[config.mk]
export PLATFORM = ihp-sg13g2
export DESIGN_NAME = key_search_ctrl_flat
export DESIGN_NICKNAME = d
export VERILOG_FILES = /design/src/rtl/key_search_pkg.sv /design/src/rtl/key_search_ctrl_if.sv /design/src/rtl/pt_checker.sv /design/src/rtl/key_search_ctrl.sv /design/src/flat_wrapper.sv
export SDC_FILE = /design/constraint.sdc
export NUM_CORES = 1
export LEC_CHECK = 0
export BUFFER_PORTS_ARGS = -buffer_cell sg13g2_buf_1
export CAP_MARGIN = 25
export CORE_MARGIN = 20
export CORE_UTILIZATION = 40
export DETAILED_ROUTE_END_ITERATION = 10
export HOLD_SLACK_MARGIN = 0.12
export RECOVER_POWER = 25
export SETUP_SLACK_MARGIN = 0.15
export SLEW_MARGIN = 5
export SYNTH_ARGS = -nofsm -noshare
export SYNTH_HDL_FRONTEND = slang
export SYNTH_HIERARCHICAL = 1
export SYNTH_SLANG_ARGS = --single-unit
[constraint.sdc]
create_clock -name clk -period 1.3 [get_ports clk]
set_input_delay 0.195 -clock clk [delete_from_list [all_inputs] [get_ports clk]]
set_output_delay 0.195 -clock clk [all_outputs]
set_load 0.005 [all_outputs]
[src/rtl/key_search_pkg.sv]
// Shared types and constants for the brute-force key-search controller.
package key_search_pkg;

  localparam int unsigned KEY_W = 24;

  // Printable ASCII window, inclusive on both ends.
  localparam logic [7:0] ASCII_MIN = 8'h20;
  localparam logic [7:0] ASCII_MAX = 8'h7E;

  typedef enum logic [3:0] {
    StIdle,
    StStart,
    StWaitBusy,
    StWaitDone,
    StCheck,
    StNext,
    StFound,
    StDoneFail,
    StDone
  } state_e;

  function automatic logic is_printable(input logic [7:0] b);
    return (b >= ASCII_MIN) && (b <= ASCII_MAX);
  endfunction

endpackage

[src/rtl/key_search_ctrl_if.sv]
// Bundle of the search handshake, the core en/rdy handshake and the plaintext read port.
interface key_search_ctrl_if;
  import key_search_pkg::*;

  logic             en;
  logic             rdy;
  logic             stop;
  logic [KEY_W-1:0] key;
  logic             key_valid;
  logic             core_en;
  logic             core_rdy;
  logic [7:0]       pt_addr;
  logic [7:0]       pt_rddata;

  // Controller side.
  modport master (
    input  en, stop, core_rdy, pt_rddata,
    output rdy, key, key_valid, core_en, pt_addr
  );

  // Environment side: search requester, decryption core and plaintext memory.
  modport slave (
    output en, stop, core_rdy, pt_rddata,
    input  rdy, key, key_valid, core_en, pt_addr
  );

endinterface

[src/rtl/pt_checker.sv]
// Reads the length-prefixed plaintext and checks every byte for printable ASCII.
// Reads are pipelined: one address per cycle, data returns two edges after the
// address register is loaded. Bytes are judged strictly in order, so the first
// failing byte ends the scan before any later byte can be considered.
module pt_checker
  import key_search_pkg::*;
(
  input  logic       clk,
  input  logic       rst_n,
  input  logic       start_i,
  input  logic [7:0] pt_rddata_i,
  output logic       done_o,
  output logic       pass_o,
  output logic [7:0] pt_addr_o
);

  logic       busy_q, busy_d;
  logic [7:0] addr_q, addr_d;
  // v1: addr_q holds a live read; v2/i2: read whose data is on pt_rddata_i now.
  logic       v1_q, v1_d;
  logic       v2_q, v2_d;
  logic [7:0] i2_q, i2_d;
  logic [7:0] len_q, len_d;
  logic       done_q, done_d;
  logic       pass_q, pass_d;
  logic       fin;
  logic       res;

  // Next-state: issue the next address, retire the returning byte, finish on a verdict.
  always_comb begin
    busy_d = busy_q;
    addr_d = addr_q;
    v1_d   = v1_q;
    v2_d   = v2_q;
    i2_d   = i2_q;
    len_d  = len_q;
    done_d = 1'b0;
    pass_d = pass_q;
    fin    = 1'b0;
    res    = 1'b0;
    if (start_i) begin
      busy_d = 1'b1;
      addr_d = 8'h00;
      v1_d   = 1'b1;
      v2_d   = 1'b0;
      pass_d = 1'b0;
    end else if (busy_q) begin
      v2_d = v1_q;
      i2_d = addr_q;
      // Speculative issue; bytes past len are ignored. Address stops at 255.
      if (addr_q != 8'hFF) begin
        addr_d = addr_q + 8'd1;
        v1_d   = 1'b1;
      end else begin
        v1_d   = 1'b0;
      end
      if (v2_q) begin
        if (i2_q == 8'h00) begin
          len_d = pt_rddata_i;
          if (pt_rddata_i == 8'h00) begin
            fin = 1'b1;
            res = 1'b1;
          end
        end else if (i2_q <= len_q) begin
          if (!is_printable(pt_rddata_i)) begin
            fin = 1'b1;
            res = 1'b0;
          end else if (i2_q == len_q) begin
            fin = 1'b1;
            res = 1'b1;
          end
        end
      end
      if (fin) begin
        busy_d = 1'b0;
        addr_d = 8'h00;
        v1_d   = 1'b0;
        v2_d   = 1'b0;
        done_d = 1'b1;
        pass_d = res;
      end
    end
  end

  // State registers.
  always_ff @(posedge clk or negedge rst_n) begin
    if (!rst_n) begin
      busy_q <= 1'b0;
      addr_q <= 8'h00;
      v1_q   <= 1'b0;
      v2_q   <= 1'b0;
      i2_q   <= 8'h00;
      len_q  <= 8'h00;
      done_q <= 1'b0;
      pass_q <= 1'b0;
    end else begin
      busy_q <= busy_d;
      addr_q <= addr_d;
      v1_q   <= v1_d;
      v2_q   <= v2_d;
      i2_q   <= i2_d;
      len_q  <= len_d;
      done_q <= done_d;
      pass_q <= pass_d;
    end
  end

  assign done_o    = done_q;
  assign pass_o    = pass_q;
  assign pt_addr_o = addr_q;

endmodule

[src/rtl/key_search_ctrl.sv]
// Brute-force key-search controller: runs the decryption core once per candidate
// key and accepts the first key whose plaintext is entirely printable.
module key_search_ctrl
  import key_search_pkg::*;
#(
  parameter logic [KEY_W-1:0] KEY_START = 24'h000000,
  parameter logic [KEY_W-1:0] KEY_STEP  = 24'h000001,
  parameter logic [KEY_W-1:0] KEY_MAX   = 24'hFFFFFF
) (
  input logic               clk,
  input logic               rst_n,
  key_search_ctrl_if.master bus_io
);

  state_e           state_q, state_d;
  logic [KEY_W-1:0] key_q, key_d;
  logic             key_valid_q, key_valid_d;
  logic             rdy_q, rdy_d;
  logic             core_en_q, core_en_d;
  logic             stop_q, stop_d;

  logic             chk_start;
  logic             chk_done;
  logic             chk_pass;
  logic [7:0]       chk_addr;

  // One extra bit so the last-key test never wraps.
  logic [KEY_W:0]   key_next_wide;
  logic             last_key;

  assign key_next_wide = {1'b0, key_q} + {1'b0, KEY_STEP};
  assign last_key      = key_next_wide > {1'b0, KEY_MAX};

  // Next-state and registered-output logic of the search FSM.
  always_comb begin
    state_d     = state_q;
    key_d       = key_q;
    key_valid_d = key_valid_q;
    rdy_d       = rdy_q;
    core_en_d   = 1'b0;
    stop_d      = stop_q;
    chk_start   = 1'b0;
    // Stop is only remembered here; it is acted on between core runs.
    if (state_q != StIdle && bus_io.stop) begin
      stop_d = 1'b1;
    end
    unique case (state_q)
      StIdle: begin
        if (bus_io.en) begin
          key_d       = KEY_START;
          key_valid_d = 1'b0;
          stop_d      = 1'b0;
          rdy_d       = 1'b0;
          state_d     = StStart;
        end
      end
      StStart: begin
        if (bus_io.core_rdy) begin
          core_en_d = 1'b1;
          state_d   = StWaitBusy;
        end
      end
      StWaitBusy: begin
        if (!bus_io.core_rdy) begin
          state_d = StWaitDone;
        end
      end
      StWaitDone: begin
        if (bus_io.core_rdy) begin
          chk_start = 1'b1;
          state_d   = StCheck;
        end
      end
      StCheck: begin
        if (chk_done) begin
          state_d = chk_pass ? StFound : StNext;
        end
      end
      StNext: begin
        if (stop_q || last_key) begin
          state_d = StDoneFail;
        end else begin
          key_d   = key_next_wide[KEY_W-1:0];
          state_d = StStart;
        end
      end
      StFound: begin
        key_valid_d = 1'b1;
        state_d     = StDone;
      end
      StDoneFail: begin
        key_valid_d = 1'b0;
        state_d     = StDone;
      end
      StDone: begin
        rdy_d   = 1'b1;
        state_d = StIdle;
      end
      default: begin
        state_d = StIdle;
      end
    endcase
  end

  // FSM and output registers.
  always_ff @(posedge clk or negedge rst_n) begin
    if (!rst_n) begin
      state_q     <= StIdle;
      key_q       <= KEY_START;
      key_valid_q <= 1'b0;
      rdy_q       <= 1'b1;
      core_en_q   <= 1'b0;
      stop_q      <= 1'b0;
    end else begin
      state_q     <= state_d;
      key_q       <= key_d;
      key_valid_q <= key_valid_d;
      rdy_q       <= rdy_d;
      core_en_q   <= core_en_d;
      stop_q      <= stop_d;
    end
  end

  pt_checker u_pt_checker (
    .clk         (clk),
    .rst_n       (rst_n),
    .start_i     (chk_start),
    .pt_rddata_i (bus_io.pt_rddata),
    .done_o      (chk_done),
    .pass_o      (chk_pass),
    .pt_addr_o   (chk_addr)
  );

  assign bus_io.rdy       = rdy_q;
  assign bus_io.key       = key_q;
  assign bus_io.key_valid = key_valid_q;
  assign bus_io.core_en   = core_en_q;
  assign bus_io.pt_addr   = chk_addr;

endmodule

[src/flat_wrapper.sv]
// flat-port wrapper written by rule: the top's interface ports become plain ports
module key_search_ctrl_flat import key_search_pkg::*;
#(
  parameter logic [KEY_W-1:0] KEY_START = 24'h000000,
  parameter logic [KEY_W-1:0] KEY_STEP  = 24'h000001,
  parameter logic [KEY_W-1:0] KEY_MAX   = 24'hFFFFFF
)
  (clk, rst_n, bus_io_en, bus_io_stop, bus_io_core_rdy, bus_io_pt_rddata, bus_io_rdy, bus_io_key, bus_io_key_valid, bus_io_core_en, bus_io_pt_addr);
  key_search_ctrl_if bus_io_i ();
  input logic clk;
  input logic rst_n;
  input wire logic [$bits(bus_io_i.en)-1:0] bus_io_en;
  input wire logic [$bits(bus_io_i.stop)-1:0] bus_io_stop;
  input wire logic [$bits(bus_io_i.core_rdy)-1:0] bus_io_core_rdy;
  input wire logic [$bits(bus_io_i.pt_rddata)-1:0] bus_io_pt_rddata;
  output wire logic [$bits(bus_io_i.rdy)-1:0] bus_io_rdy;
  output wire logic [$bits(bus_io_i.key)-1:0] bus_io_key;
  output wire logic [$bits(bus_io_i.key_valid)-1:0] bus_io_key_valid;
  output wire logic [$bits(bus_io_i.core_en)-1:0] bus_io_core_en;
  output wire logic [$bits(bus_io_i.pt_addr)-1:0] bus_io_pt_addr;
  assign bus_io_i.en = bus_io_en;
  assign bus_io_i.stop = bus_io_stop;
  assign bus_io_i.core_rdy = bus_io_core_rdy;
  assign bus_io_i.pt_rddata = bus_io_pt_rddata;
  assign bus_io_rdy = bus_io_i.rdy;
  assign bus_io_key = bus_io_i.key;
  assign bus_io_key_valid = bus_io_i.key_valid;
  assign bus_io_core_en = bus_io_i.core_en;
  assign bus_io_pt_addr = bus_io_i.pt_addr;
  key_search_ctrl #(.KEY_START(KEY_START), .KEY_STEP(KEY_STEP), .KEY_MAX(KEY_MAX)) u_core (.clk(clk), .rst_n(rst_n), .bus_io(bus_io_i));
endmodule
Yosys cells after proc, flatten, opt, wreduce, memory -nomap -nowiden
Index checks and enable logic that the tools add are counted.
Storage, ports and cells
  memories: 0
  register bits: 61
  memory bits (writable): 0
  latch bits: 0
  output and inout port bits: 35
  ROM bits: 0
Operators by class
  eq/ne operators: 16
  reduce and logical (&&, ||, !) cells: 22
  add/subtract/negate cells: 2
  $mul: 0
  bitwise operators: 1
  divide/modulo/power cells: 0
  multiplexer cells: 52
  shift-type cells: 0
  magnitude comparators: 4
Operator list (number)
  24-bit 2-to-1 mux: 2
  24-bit one-hot mux with 2 select lines: 1
  1-bit 2-to-1 mux: 35
  8-bit 2-to-1 mux: 4
  4-bit one-hot mux with 7 select lines: 1
  24-bit by 1-bit adder with 25-bit output, second input constant: 1
  25-bit by 24-bit > comparator with 1-bit output, second input constant: 1
  4-bit 2-to-1 mux: 5
  4-bit by 3-bit equality test with 1-bit output, second input constant: 4
  8-bit logical NOT: 2
  2-bit != test, second input constant: 6
  2-bit AND reduction: 5
  8-bit by 1-bit adder with 8-bit output, second input constant: 1
  4-bit by 2-bit equality test with 1-bit output, second input constant: 2
  8-bit equality test: 1
  8-bit by 6-bit greater-or-equal comparator with 1-bit output, second input constant: 1
  8-bit by 7-bit less-or-equal comparator with 1-bit output, second input constant: 1
  8-bit less-or-equal comparator: 1
  8-bit != test, second input constant: 1
  2-bit nonzero test: 4
  3-bit nonzero test: 2
  5-bit AND reduction: 1
  4-bit by 1-bit equality test with 1-bit output, second input constant: 1
  4-bit equality test, second input constant: 1
  12 further kinds: 13

Logic depth before layout (Yosys ltp)
Gate-level depths: netlist of run 1.
  depth after elaboration: 11
  mapped depth: 8
  gate-level depth less buffers: 6

Hierarchy
Netlist of run 1, hierarchy kept.
By module, submodules not included
  key_search_ctrl: cells an instance 227, area an instance 3428.8 um2, times used 1
  pt_checker: cells an instance 163, area an instance 2868.6 um2, times used 1

Worst setup path before layout of run 1
No wires, ideal clock.
  kind: register -> register
  start: register u_core.key_q[17], in the netlist u_core/bus_io.key[17]
  end: register u_core.key_q[10], in the netlist u_core/bus_io.key[10]
  cell stages (with the launch flop): 7
  period minus slack after synthesis: 1.314 ns
  slack: -0.014 ns
  data required time: 1.172 ns
  path buffers: 1
  arrival time: 1.186 ns
  cells stage by stage: dfrbpq_1 -> and4_2 -> nand4_1 -> o21ai_1 -> buf_8 -> a22oi_1 -> o21ai_1
Between the ends
  longest elaborated chain between the ends: 5
Ends and longest elaborated chain
  start, declared: line key_search_ctrl.sv:16  | logic [KEY_W-1:0] key_q, key_d;
  start signal, assigned: line key_search_ctrl.sv:116  | key_q <= key_d;
  24-bit by 1-bit adder with 25-bit output: line key_search_ctrl.sv:31  | assign key_next_wide = {1'b0, key_q} + {1'b0, KEY_STEP};
  25-bit by 24-bit > comparator with 1-bit output: line key_search_ctrl.sv:32  | assign last_key = key_next_wide > {1'b0, KEY_MAX};
  1-bit logical OR: line key_search_ctrl.sv:80  | if (stop_q || last_key) begin
  2-bit != test (no line)
  3-bit AND reduction (no line)
Every way passes these cells.
A chain may end at the register's enable or synchronous reset.

Worst setup path after layout of run 1
  start: register u_core.key_q[18], in the netlist u_core/bus_io.key[18]
  end: register u_core.key_q[5], in the netlist u_core/bus_io.key[5]
Same word-level chain as after synthesis.

==> impl_metrics.xml, run 1 <==
<?xml version="1.0" encoding="UTF-8"?>
<metrics>
  <group name="run_status">
    <metric name="status" unit="">finished, violations left</metric>
    <metric name="violations" unit="">max-fanout violations</metric>
  </group>
  <group name="critical_path">
    <metric name="critical_path_arrival" unit="ns">1.47</metric>
    <metric name="cell_with_the_biggest_individual_delay_on_the_critical_path" unit="">o21ai_1</metric>
    <metric name="rr_startpoint" unit="">u_core/bus_io.key[18]$_DFFE_PN0P_</metric>
    <metric name="start_kind" unit="">register</metric>
    <metric name="r2r_cells" unit="">7</metric>
    <metric name="cp.buffers_inverters" unit="">2</metric>
    <metric name="critical_path_required" unit="ns">1.50</metric>
    <metric name="worst_r2r_dst" unit="">u_core/bus_io.key[5]$_DFFE_PN0P_</metric>
    <metric name="critical_path.cell_chain" unit="">and4_2 -&gt; nand4_1 -&gt; o21ai_1 -&gt; buf_8 -&gt; buf_8 -&gt; a22oi_1 -&gt; o21ai_1</metric>
    <metric name="critical_path_fanout_max" unit="">7</metric>
    <metric name="worstSetupEndpointType" unit="">register</metric>
    <metric name="reg2reg_setup_slack" unit="ns">0.03</metric>
    <metric name="cpPeakStageDelay" unit="ns">0.21</metric>
    <metric name="cp_top_family" unit="">compound AO/OA/AOI/OAI gates</metric>
    <metric name="timing.setup.critical_path_class" unit="">reg2reg</metric>
  </group>
  <group name="layout">
    <metric name="insertedDiodeCount" unit="">0</metric>
    <metric name="finalNonFillerCells" unit="">566</metric>
    <metric name="num-fill-cells" unit="">886</metric>
    <metric name="ff_latch_area" unit="mm^2">0.00302</metric>
    <metric name="final_layout_size_suffix_gt1_frac" unit="">0.154</metric>
    <metric name="num-nets-final" unit="">566</metric>
    <metric name="syn_to_final_growth" unit="%">29.2</metric>
    <metric name="multi_input_combinational_cell_area" unit="mm^2">0.00307</metric>
  </group>
  <group name="clock_tree">
    <metric name="clock_tree.buffer_depth" unit="">2</metric>
    <metric name="tritoncts" unit="">built</metric>
    <metric name="clockRootBuffer" unit="">buf_4</metric>
    <metric name="clkSlewWorstSetupHoldPaths" unit="ns">0.03</metric>
    <metric name="cts_inserted_buffers" unit="">17</metric>
    <metric name="cts_max_level" unit="">4</metric>
    <metric name="clk-insertion-delay-late" unit="ns">0.34</metric>
    <metric name="clkSinkCount" unit="">61</metric>
  </group>
  <group name="timing">
    <metric name="final-hold-violation-count" unit="">0</metric>
    <metric name="drv_fanout" unit="">1</metric>
    <metric name="drv_slew" unit="">0</metric>
    <metric name="timing.slew.headroom" unit="">0.908</metric>
    <metric name="worstMarginPinSlew" unit="ns">0.230</metric>
    <metric name="finalClockSkew" unit="ns">0.00784</metric>
    <metric name="timing.final.crit_share" unit="">0.977</metric>
    <metric name="rsz0062_at_grt" unit="">true</metric>
    <metric name="setup_viol_count_final" unit="">0</metric>
    <metric name="fmaxAchievable" unit="MHz">787</metric>
    <metric name="fin_tns_setup" unit="ns">0</metric>
    <metric name="final_period_demand_of_the_worst_path" unit="ns">1.27</metric>
  </group>
  <group name="flow_run">
    <metric name="maxCapViolCount" unit="">0</metric>
  </group>
  <group name="detailed_routing">
    <metric name="vias_per_cell" unit="">6.20</metric>
    <metric name="wire_per_inst" unit="um">24.1</metric>
    <metric name="detail_route.drc_violations" unit="">0</metric>
    <metric name="postRouteAntennaNets" unit="">0</metric>
    <metric name="sum_of_routed_wire_length_over_all_layers" unit="um">13600</metric>
    <metric name="vias" unit="">3512</metric>
    <metric name="detailedRoute.firstPassIterationCount" unit="">6</metric>
    <metric name="detailedRoute.firstIterationViolations" unit="">215</metric>
  </group>
  <group name="yosys">
    <metric name="yosys.cell_types.count" unit="">34</metric>
    <metric name="synth.top_cell.area_share" unit="">0.475</metric>
    <metric name="ys_top_cells_by_area" unit="">dfrbpq_1 (47%), o21ai_1 (6.5%), mux2_1 (4.6%), a21oi_1 (4.0%), nand3_1 (3.6%)</metric>
    <metric name="seq_area_frac_synth" unit="">0.475</metric>
    <metric name="post_synth_inst_count" unit="">390</metric>
    <metric name="dominant_cell_type_by_area_after_synthesis" unit="">dfrbpq_1</metric>
    <metric name="synth_area" unit="mm^2">0.00630</metric>
    <metric name="syn-mean-instance-area" unit="um^2">16.1</metric>
    <metric name="yosysWarningCount" unit="">5</metric>
    <metric name="synth_top_flop_cell" unit="">dfrbpq_1</metric>
    <metric name="postSynthRegisterBits" unit="">61</metric>
    <metric name="synth_nets" unit="">403</metric>
  </group>
  <group name="global_route">
    <metric name="grt-ovfl-total" unit="">0</metric>
    <metric name="antenna_found_initial" unit="">0</metric>
    <metric name="grt_first_pass_wirelength" unit="um">21300</metric>
    <metric name="vias_in_the_first_global_route" unit="">3365</metric>
    <metric name="groute.usage.overall" unit="">0.0685</metric>
    <metric name="grt_max_degree" unit="">17</metric>
  </group>
  <group name="placement">
    <metric name="detailedPlacementHpwl" unit="um">9950</metric>
    <metric name="placed_cells_incl_taps" unit="">497</metric>
    <metric name="numPortBuffers" unit="">47</metric>
    <metric name="gpl.final_weighted_congestion" unit="">0.498</metric>
  </group>
  <group name="hold_path">
    <metric name="hp-class" unit="">in2async</metric>
  </group>
  <group name="die">
    <metric name="floorplan.rows" unit="">32</metric>
    <metric name="floorplan.die_area" unit="mm^2">0.0274</metric>
    <metric name="core_region_area" unit="mm^2">0.0152</metric>
    <metric name="io_pins" unit="">48</metric>
    <metric name="initial_core_util" unit="">0.416</metric>
    <metric name="dieHeight" unit="um">165</metric>
    <metric name="chipWidth" unit="um">165</metric>
    <metric name="tapcell.inserted" unit="">0</metric>
  </group>
  <group name="power">
    <metric name="cellPowerDensity" unit="mW/mm^2">898</metric>
    <metric name="power_leakage" unit="nW">479</metric>
    <metric name="irDropWorstVdd" unit="mV">13.3</metric>
  </group>
</metrics>
-- flip-flops by register name (all words and copies together), names as in the netlist --
name,cells
u_core/bus_io.key_valid,1
u_core/u_pt_checker/busy_q,1
u_core/u_pt_checker/v2_q,1
u_core/u_pt_checker/i2_q,8
u_core/bus_io.core_en,1
u_core/u_pt_checker/len_q,8
u_core/state_q,4
u_core/bus_io.rdy,1
u_core/u_pt_checker/pass_o,1
u_core/u_pt_checker/v1_q,1
u_core/bus_io.key,24
u_core/u_pt_checker/pt_addr_o,8
u_core/stop_q,1
u_core/u_pt_checker/done_o,1
-- worst max path at each step --
stage | startpoint | endpoint | slack, ns | cells past startpoint
after global routing | u_core/bus_io.key[7]$_DFFE_PN0P_ | u_core/bus_io.key[5]$_DFFE_PN0P_ | -0.06 | 7
after global placement | u_core/bus_io.key[7]$_DFFE_PN0P_ | u_core/bus_io.key[4]$_DFFE_PN0P_ | 0.04 | 6
after CTS | u_core/bus_io.key[8]$_DFFE_PN0P_ | u_core/bus_io.key[7]$_DFFE_PN0P_ | 0.06 | 7
after floorplan | u_core/bus_io.key[17]$_DFFE_PN0P_ | u_core/bus_io.key[10]$_DFFE_PN0P_ | 0.04 | 6
after detailed placement | u_core/bus_io.key[7]$_DFFE_PN0P_ | u_core/bus_io.key[7]$_DFFE_PN0P_ | 0.03 | 7
final | u_core/bus_io.key[18]$_DFFE_PN0P_ | u_core/bus_io.key[5]$_DFFE_PN0P_ | 0.03 | 7
-- where the power goes --
group          total (mW)  switching (mW)  internal [mW]
Combinational        2.16            1.15           1.01
Clock                1.62           0.579           1.04
Sequential           3.54           0.264           3.27
-- cell usage after synthesis (3+ instances only) --
| cell | instances |
|---|---|
| dfrbpq_1 | 61 |
| o21ai_1 | 45 |
| inv_1 | 30 |
| nand2_1 | 30 |
| a21oi_1 | 28 |
| nand3_1 | 25 |
| nor2_1 | 18 |
| mux2_1 | 16 |
| and2_1 | 15 |
| a22oi_1 | 12 |
| nand4_1 | 11 |
| and4_1 | 10 |
| buf_1 | 10 |
| and3_1 | 9 |
| nand2b_1 | 8 |
| nor2b_1 | 8 |
| a21o_1 | 7 |
| a221oi_1 | 7 |
| xor2_1 | 7 |
| nand3b_1 | 6 |
| nor4_1 | 5 |
| or2_1 | 4 |
| buf_8 | 3 |
-- layout make-up --
type	instances	share of cell area
inverters	30	0.0207
clock inverters	3	0.00201
repair buffers	159	0.171
clock buffers	29	0.0588
flip-flops and latches	61	0.371
multi-input cells	284	0.377
-- cells by family after synthesis --
kind of cell    after synthesis  share of synthesized area
buf+inv                      45                     0.0524
flops                        61                      0.475
xor+xnor                      8                     0.0184
simple gates                159                      0.247
mux                          17                     0.0493
compound gates              100                      0.158
-- layout by cell type, fill, tap and decap left out, types with 2 or more instances in the layout --
cell type	instances
mux2_1	16
a221oi_1	7
nor2b_2	2
inv_2	3
a21o_1	7
inv_1	30
nor4_1	3
a21oi_1	20
a21oi_2	8
and4_2	3
buf_1	138
xor2_1	7
buf_4	3
nand2_1	28
dfrbpq_1	45
nand3_1	25
nand2_2	2
nor2_1	17
and4_1	9
and2_1	14
and3_2	2
nand2b_1	8
nor3_1	2
and3_1	7
or3_1	2
nor4_2	4
buf_8	23
a22oi_1	12
buf_2	15
or2_1	4
nor2b_1	6
dlygate4sd3_1	9
dfrbpq_2	16
o21ai_1	45
nand3b_1	6
nand4_1	11
-- layer usage --
layer	vias to the layer above	wire length [um]	track usage	part of all wire
Metal1	1793	-	-	-
Metal2	1593	7260	0.177	0.53
Metal3	124	5850	0.105	0.43
Metal4	2	525	0	0.039
Metal5	-	0	0	0
-- stage by stage --
step	setup WS, ns	hold WS, ns	area, um^2	total power, mW	util
2_1_floorplan	0.0382	0.262	6350	4.84	-
3_3_place_gp	0.0425	0.276	7110	5.43	0.469
3_5_place_dp	0.0302	0.277	7110	5.49	0.469
4_1_cts	0.0573	0.141	7980	7.26	0.527
5_1_grt	-0.0589	0.140	8140	7.68	0.537
6_report	0.0294	0.152	8140	7.31	0.537
-- timing repair --
item	4_1_cts	5_1_grt
hold buffers	9	0
gates resized for setup	29	17
hold endpoints to repair	9	0
pin swaps	23	20
endpoints found under the setup margin	41	48
setup buffers	13	15
Power figures use the tool's default switching activity.
==> run 2, diff against run 1 <==
Settings changed: SYNTH_HIERARCHICAL 1 to default.
==> run 2 against run 1 <==
The flow finishes with violations (max-fanout violations, negative setup slack). Sequential share of layout area up 0.45 points. Clock skew about the same. Non-clock buffer count up 23. Via count down 4.2%.
==> impl_metrics.xml, run 2 <==
<?xml version="1.0" encoding="UTF-8"?>
<metrics>
  <group name="placement">
    <metric name="detailedPlacementHpwl" unit="um">9270</metric>
    <metric name="post_dp_cell_area" unit="mm^2">0.00705</metric>
    <metric name="gpl.final_weighted_congestion" unit="">0.494</metric>
    <metric name="placement.setup.worst_slack" unit="ns">-0.123</metric>
    <metric name="numPortBuffers" unit="">47</metric>
  </group>
  <group name="detailed_routing">
    <metric name="detailedRoute.firstPassIterationCount" unit="">4</metric>
    <metric name="vias" unit="">3364</metric>
    <metric name="postRouteAntennaNets" unit="">0</metric>
    <metric name="wire_per_inst" unit="um">22.1</metric>
    <metric name="detail_route.drc_violations" unit="">0</metric>
    <metric name="detailedRoute.firstIterationViolations" unit="">176</metric>
    <metric name="vias_per_cell" unit="">5.91</metric>
    <metric name="sum_of_routed_wire_length_over_all_layers" unit="um">12600</metric>
  </group>
  <group name="timing">
    <metric name="worstMarginPinSlew" unit="ns">0.227</metric>
    <metric name="drv_fanout" unit="">1</metric>
    <metric name="rsz0062_at_grt" unit="">true</metric>
    <metric name="finalClockSkew" unit="ns">0.00763</metric>
    <metric name="fmaxAchievable" unit="MHz">722</metric>
    <metric name="setup_viol_count_final" unit="">35</metric>
    <metric name="drv_slew" unit="">0</metric>
    <metric name="worst_hold_slack" unit="ns">0.131</metric>
    <metric name="timing.slew.headroom" unit="">0.909</metric>
    <metric name="final_period_demand_of_the_worst_path" unit="ns">1.38</metric>
    <metric name="final_critical_path_setup_slack" unit="ns">-0.0846</metric>
    <metric name="timing.final.crit_share" unit="">1.07</metric>
    <metric name="final-hold-violation-count" unit="">0</metric>
  </group>
  <group name="critical_path">
    <metric name="worstSetupEndpointType" unit="">register</metric>
    <metric name="critical_path_required" unit="ns">1.51</metric>
    <metric name="start_kind" unit="">register</metric>
    <metric name="critical_path_arrival" unit="ns">1.60</metric>
    <metric name="critical_path_fanout_max" unit="">4</metric>
    <metric name="timing.setup.critical_path_class" unit="">reg2reg</metric>
  </group>
  <group name="layout">
    <metric name="final_layout_size_suffix_gt1_frac" unit="">0.158</metric>
    <metric name="insertedDiodeCount" unit="">0</metric>
    <metric name="multi_input_combinational_cell_area" unit="mm^2">0.00282</metric>
    <metric name="num-fill-cells" unit="">799</metric>
    <metric name="syn_to_final_growth" unit="%">34.6</metric>
    <metric name="num-nets-final" unit="">570</metric>
    <metric name="final_area" unit="mm^2">0.00804</metric>
    <metric name="layout.cells.most_common_list" unit="">buf_1 (163), o21ai_1 (60), dfrbpq_1 (45)</metric>
    <metric name="largest_reg_flops" unit="">24</metric>
    <metric name="layout_commonest_cell" unit="">buf_1</metric>
    <metric name="ff_latch_area" unit="mm^2">0.00302</metric>
  </group>
  <group name="die">
    <metric name="dieHeight" unit="um">162</metric>
    <metric name="initial_core_util" unit="">0.418</metric>
    <metric name="io_pins" unit="">48</metric>
    <metric name="floorplan.die_area" unit="mm^2">0.0263</metric>
    <metric name="floorplan.rows" unit="">31</metric>
    <metric name="tapcell.inserted" unit="">0</metric>
    <metric name="chipWidth" unit="um">162</metric>
    <metric name="core_region_area" unit="mm^2">0.0143</metric>
  </group>
  <group name="flow_run">
    <metric name="maxCapViolCount" unit="">0</metric>
  </group>
  <group name="run_status">
    <metric name="violations" unit="">max-fanout violations, negative setup slack</metric>
    <metric name="status" unit="">finished, violations left</metric>
  </group>
  <group name="power">
    <metric name="final_total_pwr" unit="mW">4.08</metric>
    <metric name="irDropWorstVdd" unit="mV">6.68</metric>
    <metric name="cellPowerDensity" unit="mW/mm^2">508</metric>
    <metric name="power_leakage" unit="nW">438</metric>
  </group>
  <group name="clock_tree">
    <metric name="cts_inserted_buffers" unit="">17</metric>
    <metric name="clock_tree.buffer_depth" unit="">2</metric>
    <metric name="clockRootBuffer" unit="">buf_4</metric>
    <metric name="clkSinkCount" unit="">61</metric>
    <metric name="cts_max_level" unit="">4</metric>
    <metric name="tritoncts" unit="">built</metric>
    <metric name="clk-insertion-delay-late" unit="ns">0.34</metric>
    <metric name="clkSlewWorstSetupHoldPaths" unit="ns">0.03</metric>
  </group>
  <group name="yosys">
    <metric name="ys_top_cells_by_area" unit="">dfrbpq_1 (50%), o21ai_1 (9.1%), a21oi_1 (4.9%), nand2_1 (4.7%), mux2_1 (3.9%)</metric>
    <metric name="count_leader_synth" unit="">dfrbpq_1</metric>
    <metric name="yosys.cell_types.count" unit="">31</metric>
    <metric name="post_synthesis_compound_gate_area_fraction" unit="">0.169</metric>
    <metric name="yosys.area_share.simple" unit="">0.227</metric>
    <metric name="yosysWarningCount" unit="">1</metric>
    <metric name="synth_comb_area_leader" unit="">simple AND/OR/NAND/NOR gates</metric>
    <metric name="dominant_cell_type_by_area_after_synthesis" unit="">dfrbpq_1</metric>
    <metric name="synth_top_flop_cell" unit="">dfrbpq_1</metric>
    <metric name="post_synth_inst_count" unit="">368</metric>
    <metric name="syn-mean-instance-area" unit="um^2">16.2</metric>
    <metric name="seq_area_frac_synth" unit="">0.500</metric>
    <metric name="post_synth_mux_area_share" unit="">0.0395</metric>
    <metric name="synth.top_cell.area_share" unit="">0.500</metric>
    <metric name="synth-xor-area-share" unit="">0.0146</metric>
    <metric name="synth_area" unit="mm^2">0.00597</metric>
    <metric name="ys_top_cells_by_count" unit="">dfrbpq_1 (61), o21ai_1 (60), nand2_1 (39)</metric>
    <metric name="synth_nets" unit="">381</metric>
    <metric name="postSynthRegisterBits" unit="">61</metric>
  </group>
  <group name="global_route">
    <metric name="grt_first_pass_wirelength" unit="um">19900</metric>
    <metric name="groute.usage.overall" unit="">0.0665</metric>
    <metric name="vias_in_the_first_global_route" unit="">3266</metric>
    <metric name="grt-ovfl-total" unit="">0</metric>
    <metric name="antenna_found_initial" unit="">0</metric>
    <metric name="grt_max_degree" unit="">17</metric>
  </group>
  <group name="hold_path">
    <metric name="hp-class" unit="">in2reg</metric>
  </group>
</metrics>
==> run 2: cell count changes after synthesis, moves of 5 or more <==
cell / change
a22oi_1: -10
xor2_1: -5
nand2_1: +9
nand3b_1: -5
nand4_1: -5
and2_1: -6
and4_1: -6
inv_1: -10
o21ai_1: +15
nor3_1: +5
nand3_1: -7
nor2_1: +11
==> run 2: per-layer routing <==
layer	vias up	routed length (um)	global-route usage
Metal4	0	408	0.00122
Metal2	1527	6630	0.169
Metal5	-	0	0
Metal1	1755	-	-
Metal3	82	5560	0.103
==> run 2: cells by family (layout without fill, tap and decap cells) <==
| family | after synthesis | in the layout |
|---|---|---|
| flip-flops | 61 | 61 |
| buffers and inverters | 32 | 233 |
| AND/OR/NAND/NOR | 151 | 151 |
| multiplexers | 13 | 13 |
| AO/OA/AOI/OAI | 105 | 105 |
| XOR/XNOR | 6 | 6 |
==> run 2: final timing paths <==
path                                                     startpoint                                      endpoint  slack (ns)  cells past startpoint
min in group asynchronous                                     rst_n              u_core.bus_io.key[6]$_DFFE_PN0P_        0.20                      1
setup reg to reg           u_core.u_pt_checker.len_q[4]$_DFFE_PN0P_  u_core.u_pt_checker.pt_addr_o[2]$_DFFE_PN0P_       -0.08                     10
hold reg to reg                       u_core.bus_io.rdy$_DFFE_PN1P_                 u_core.bus_io.rdy$_DFFE_PN1P_        0.30                      2
setup / recovery           u_core.u_pt_checker.len_q[4]$_DFFE_PN0P_  u_core.u_pt_checker.pt_addr_o[2]$_DFFE_PN0P_       -0.08                     10
hold / removal                                  bus_io_pt_rddata[5]      u_core.u_pt_checker.len_q[5]$_DFFE_PN0P_        0.13                      4
max in group asynchronous                                     rst_n       u_core.u_pt_checker.i2_q[3]$_DFFE_PN0P_        0.63                      3
==> run 2: through the flow <==
stage / cells / util / TNS [ns]
after floorplan: 368 / - / -0.231
after global placement: 507 / 0.494 / -0.648
after detailed placement: 507 / 0.494 / -1.90
after CTS: 558 / 0.548 / -0.816
after global routing: 569 / 0.563 / -6.32
final: 569 / 0.563 / -1.74
==> run 2: what timing repair did <==
action	in CTS	in global routing
setup buffers	16	10
resized for setup	22	27
pin swaps	14	20
hold buffers	4	1
endpoints found under the hold margin	4	1
endpoints found under the setup margin	44	53
gates cloned	0	0
==> run 2: area by class of cell <==
cell class	instances	share of cell area
timing repair buffer	182	0.200
multi-input combinational	275	0.350
clock buffer	28	0.0587
clock inverter	3	0.00203
inverter	20	0.0140
sequential	61	0.375
==> run 2: critical path, cell delays in order, from the launching register on <==
cell      delay (ns)
dfrbpq_1        0.20
xnor2_1         0.10
nand4_1         0.14
buf_1           0.11
nor4_2          0.18
buf_1           0.11
nand2b_1        0.07
o21ai_1         0.09
nand2_2         0.09
buf_4           0.11
o21ai_1         0.05
==> run 2: power by group <==
| group | internal (mW) | switching (mW) | total (mW) |
|---|---|---|---|
| Sequential | 2.41 | 0 | 2.41 |
| Clock | 1.03 | 0.576 | 1.60 |
| Combinational | 0.0284 | 0.0403 | 0.0688 |
==> run 3, diff against run 2 <==
--- a/config.mk
+++ b/config.mk
@@ -12,4 +12,5 @@
 export DETAILED_ROUTE_END_ITERATION = 10
 export HOLD_SLACK_MARGIN = 0.12
+export MAX_ROUTING_LAYER = Metal4
 export RECOVER_POWER = 25
 export SETUP_SLACK_MARGIN = 0.15
@@ -17,3 +18,4 @@
 export SYNTH_ARGS = -nofsm -noshare
 export SYNTH_HDL_FRONTEND = slang
+export SYNTH_HIERARCHICAL = 1
 export SYNTH_SLANG_ARGS = --single-unit
==> constraint.sdc (replaced) <==
create_clock -name clk -period 1.3 [get_ports clk]
set_input_delay 0.325 -clock clk [delete_from_list [all_inputs] [get_ports clk]]
set_output_delay 0.325 -clock clk [all_outputs]
set_load 0.005 [all_outputs]
==> run 3 against run 2 <==
The flow still finishes with violations (max-fanout violations, negative setup slack). Combinational power rose to 33 times the previous value. Worst setup slack better by 0.045 ns. Global-route usage up 2.7 points. Highest routed layer unchanged.
==> impl_metrics.xml, run 3 (synthesis gave the netlist of run 1 again) <==
<?xml version="1.0" encoding="UTF-8"?>
<metrics>
  <group name="critical_path">
    <metric name="critical_path_required" unit="ns">1.52</metric>
    <metric name="timing.setup.critical_path_class" unit="">reg2reg</metric>
    <metric name="critical_path_fanout_max" unit="">6</metric>
    <metric name="r2r_cells" unit="">8</metric>
    <metric name="cpPeakStageDelay" unit="ns">0.20</metric>
    <metric name="worstSetupEndpointType" unit="">register</metric>
    <metric name="cell_with_the_biggest_individual_delay_on_the_critical_path" unit="">and4_2</metric>
    <metric name="cp.buffers_inverters" unit="">3</metric>
    <metric name="start_kind" unit="">register</metric>
    <metric name="critical_path_arrival" unit="ns">1.55</metric>
    <metric name="rr_startpoint" unit="">u_core/bus_io.key[7]$_DFFE_PN0P_</metric>
    <metric name="worst_r2r_dst" unit="">u_core/bus_io.key[13]$_DFFE_PN0P_</metric>
    <metric name="critical_path.cell_chain" unit="">and4_2 -&gt; buf_1 -&gt; buf_1 -&gt; and4_1 -&gt; buf_2 -&gt; a21oi_2 -&gt; o21ai_1 -&gt; a21o_1</metric>
    <metric name="critical-path-top-cell-by-count" unit="">buf_1</metric>
    <metric name="cp_top_family" unit="">compound AO/OA/AOI/OAI gates</metric>
    <metric name="reg2reg_setup_slack" unit="ns">-0.04</metric>
  </group>
  <group name="clock_tree">
    <metric name="cts_inserted_buffers" unit="">17</metric>
    <metric name="cts_max_level" unit="">4</metric>
    <metric name="clkSlewWorstSetupHoldPaths" unit="ns">0.03</metric>
    <metric name="cts-hold-fix-buffers" unit="">0</metric>
    <metric name="tritoncts" unit="">built</metric>
    <metric name="clkSinkCount" unit="">61</metric>
    <metric name="clockRootBuffer" unit="">buf_4</metric>
    <metric name="clock_tree.buffer_depth" unit="">2</metric>
    <metric name="clk-insertion-delay-late" unit="ns">0.34</metric>
  </group>
  <group name="run_status">
    <metric name="violations" unit="">max-fanout violations, negative setup slack</metric>
    <metric name="status" unit="">finished, violations left</metric>
  </group>
  <group name="timing">
    <metric name="drv_fanout" unit="">1</metric>
    <metric name="timing.slew.headroom" unit="">0.910</metric>
    <metric name="finalClockSkew" unit="ns">0.00674</metric>
    <metric name="timing.final.crit_share" unit="">1.03</metric>
    <metric name="rsz0062_at_grt" unit="">true</metric>
    <metric name="fmaxAchievable" unit="MHz">747</metric>
    <metric name="setup_viol_count_final" unit="">8</metric>
    <metric name="final-hold-violation-count" unit="">0</metric>
    <metric name="drv_slew" unit="">0</metric>
    <metric name="final_period_demand_of_the_worst_path" unit="ns">1.34</metric>
    <metric name="final_critical_path_setup_slack" unit="ns">-0.0394</metric>
    <metric name="worstMarginPinSlew" unit="ns">0.225</metric>
  </group>
  <group name="global_route">
    <metric name="grt_max_degree" unit="">17</metric>
    <metric name="antenna_found_initial" unit="">0</metric>
    <metric name="grt_first_pass_wirelength" unit="um">21100</metric>
    <metric name="groute.usage.overall" unit="">0.0934</metric>
    <metric name="grt-ovfl-total" unit="">0</metric>
    <metric name="vias_in_the_first_global_route" unit="">3351</metric>
  </group>
  <group name="hold_path">
    <metric name="worstHoldEndpoint" unit="">u_core/stop_q$_DFF_PN0_</metric>
    <metric name="hold_depth" unit="">3</metric>
    <metric name="worstHoldStart" unit="">bus_io_stop</metric>
    <metric name="hp-class" unit="">in2reg</metric>
  </group>
  <group name="layout">
    <metric name="num-nets-final" unit="">559</metric>
    <metric name="ff_latch_area" unit="mm^2">0.00302</metric>
    <metric name="layout_commonest_cell" unit="">buf_1</metric>
    <metric name="num-fill-cells" unit="">857</metric>
    <metric name="final_layout_size_suffix_gt1_frac" unit="">0.168</metric>
    <metric name="layout.cells.most_common_list" unit="">buf_1 (132), o21ai_1 (45), dfrbpq_1 (44)</metric>
    <metric name="multi_input_combinational_cell_area" unit="mm^2">0.00306</metric>
    <metric name="largest_reg_flops" unit="">24</metric>
    <metric name="post_route_core_utilization" unit="">0.534</metric>
    <metric name="syn_to_final_growth" unit="%">28.6</metric>
    <metric name="insertedDiodeCount" unit="">0</metric>
  </group>
  <group name="detailed_routing">
    <metric name="detailedRoute.firstPassIterationCount" unit="">4</metric>
    <metric name="detailedRoute.firstIterationViolations" unit="">219</metric>
    <metric name="vias_per_cell" unit="">6.19</metric>
    <metric name="wire_per_inst" unit="um">24.0</metric>
    <metric name="sum_of_routed_wire_length_over_all_layers" unit="um">13400</metric>
    <metric name="vias" unit="">3461</metric>
    <metric name="detail_route.drc_violations" unit="">0</metric>
    <metric name="postRouteAntennaNets" unit="">0</metric>
  </group>
  <group name="die">
    <metric name="chipWidth" unit="um">165</metric>
    <metric name="floorplan.rows" unit="">32</metric>
    <metric name="io_pins" unit="">48</metric>
    <metric name="dieHeight" unit="um">165</metric>
    <metric name="floorplan.die_area" unit="mm^2">0.0274</metric>
    <metric name="tapcell.inserted" unit="">0</metric>
    <metric name="initial_core_util" unit="">0.416</metric>
    <metric name="core_region_area" unit="mm^2">0.0152</metric>
  </group>
  <group name="flow_run">
    <metric name="maxCapViolCount" unit="">0</metric>
  </group>
  <group name="power">
    <metric name="power_leakage" unit="nW">487</metric>
    <metric name="cellPowerDensity" unit="mW/mm^2">917</metric>
    <metric name="irDropWorstVdd" unit="mV">10.3</metric>
  </group>
  <group name="placement">
    <metric name="detailedPlacementHpwl" unit="um">9910</metric>
    <metric name="placement.setup.worst_slack" unit="ns">-0.0813</metric>
    <metric name="numPortBuffers" unit="">47</metric>
    <metric name="gpl.final_weighted_congestion" unit="">0.597</metric>
  </group>
</metrics>
-- run 3: changes by cell type in the layout (fill, tap and decap cells not counted), moves of 7 or more --
cell     previous run  this run
buf_2               9        16
a22oi_1             2        12
inv_1              21        32
o21ai_1            60        45
and2_1              7        14
nand2_1            34        24
nand3_1            18        25
nor2_2              9         1
buf_1             163       132
-- run 3: tightest hold or removal path: cells and delay by family --
kind | cells | cell delay [ns]
buffers and inverters | 1 | 0.06
AND/OR/NAND/NOR | 1 | 0.03
AO/OA/AOI/OAI | 1 | 0.07
-- run 3: per-layer routing --
metal	routed length, um	track usage	vias to the layer above
Metal1	-	-	1776
Metal3	5670	0.101	120
Metal4	538	0.000168	0
Metal5	0	-	-
Metal2	7210	0.177	1565
-- run 3: worst max path at each step --
stage                                 startpoint                                            to  slack, ns  cells past startpoint
2_1_floorplan  u_core/bus_io.key[17]$_DFFE_PN0P_             u_core/bus_io.key[10]$_DFFE_PN0P_       0.04                      6
3_3_place_gp                 bus_io_pt_rddata[6]  u_core/u_pt_checker/pt_addr_o[0]$_DFFE_PN0P_      -0.04                      8
3_5_place_dp                 bus_io_pt_rddata[6]  u_core/u_pt_checker/pt_addr_o[0]$_DFFE_PN0P_      -0.08                      8
4_1_cts         u_core/bus_io.key[8]$_DFFE_PN0P_              u_core/bus_io.key[9]$_DFFE_PN0P_       0.05                      7
5_1_grt         u_core/bus_io.key[7]$_DFFE_PN0P_             u_core/bus_io.key[13]$_DFFE_PN0P_      -0.14                      8
6_report        u_core/bus_io.key[7]$_DFFE_PN0P_             u_core/bus_io.key[13]$_DFFE_PN0P_      -0.04                      8
-- run 3: repair_timing --
| action | CTS | global route |
|---|---|---|
| pin swaps | 22 | 29 |
| resized for setup | 19 | 37 |
| setup buffers | 15 | 15 |
| endpoints found under the setup margin | 46 | 55 |
| endpoints found under the hold margin | 0 | 0 |
-- run 3: final cells by class --
type | instances | share of cell area
multi-input cells | 284 | 0.378
flip-flops and latches | 61 | 0.373
clock buffers | 29 | 0.0591
repair buffers | 152 | 0.168
inverters | 30 | 0.0204
clock inverters | 3 | 0.00202
-- run 3: report_power, final --
group / total (mW) / switching, mW / internal, mW
clock network: 1.61 / 0.578 / 1.04
logic: 2.24 / 1.13 / 1.11
registers: 3.57 / 0.288 / 3.28
-- run 3: metrics by stage --
step	hold WS, ns	power (mW)	instance area, um^2	TNS, ns	std cells
finish	0.186	7.42	8100	-0.108	559
global route	0.187	7.78	8100	-2.33	559
CTS	0.185	7.24	7870	0	544
detailed placement	0.277	5.52	7180	-0.795	497
global placement	0.275	5.47	7180	-0.257	497
floorplan	0.262	4.84	6350	0	390
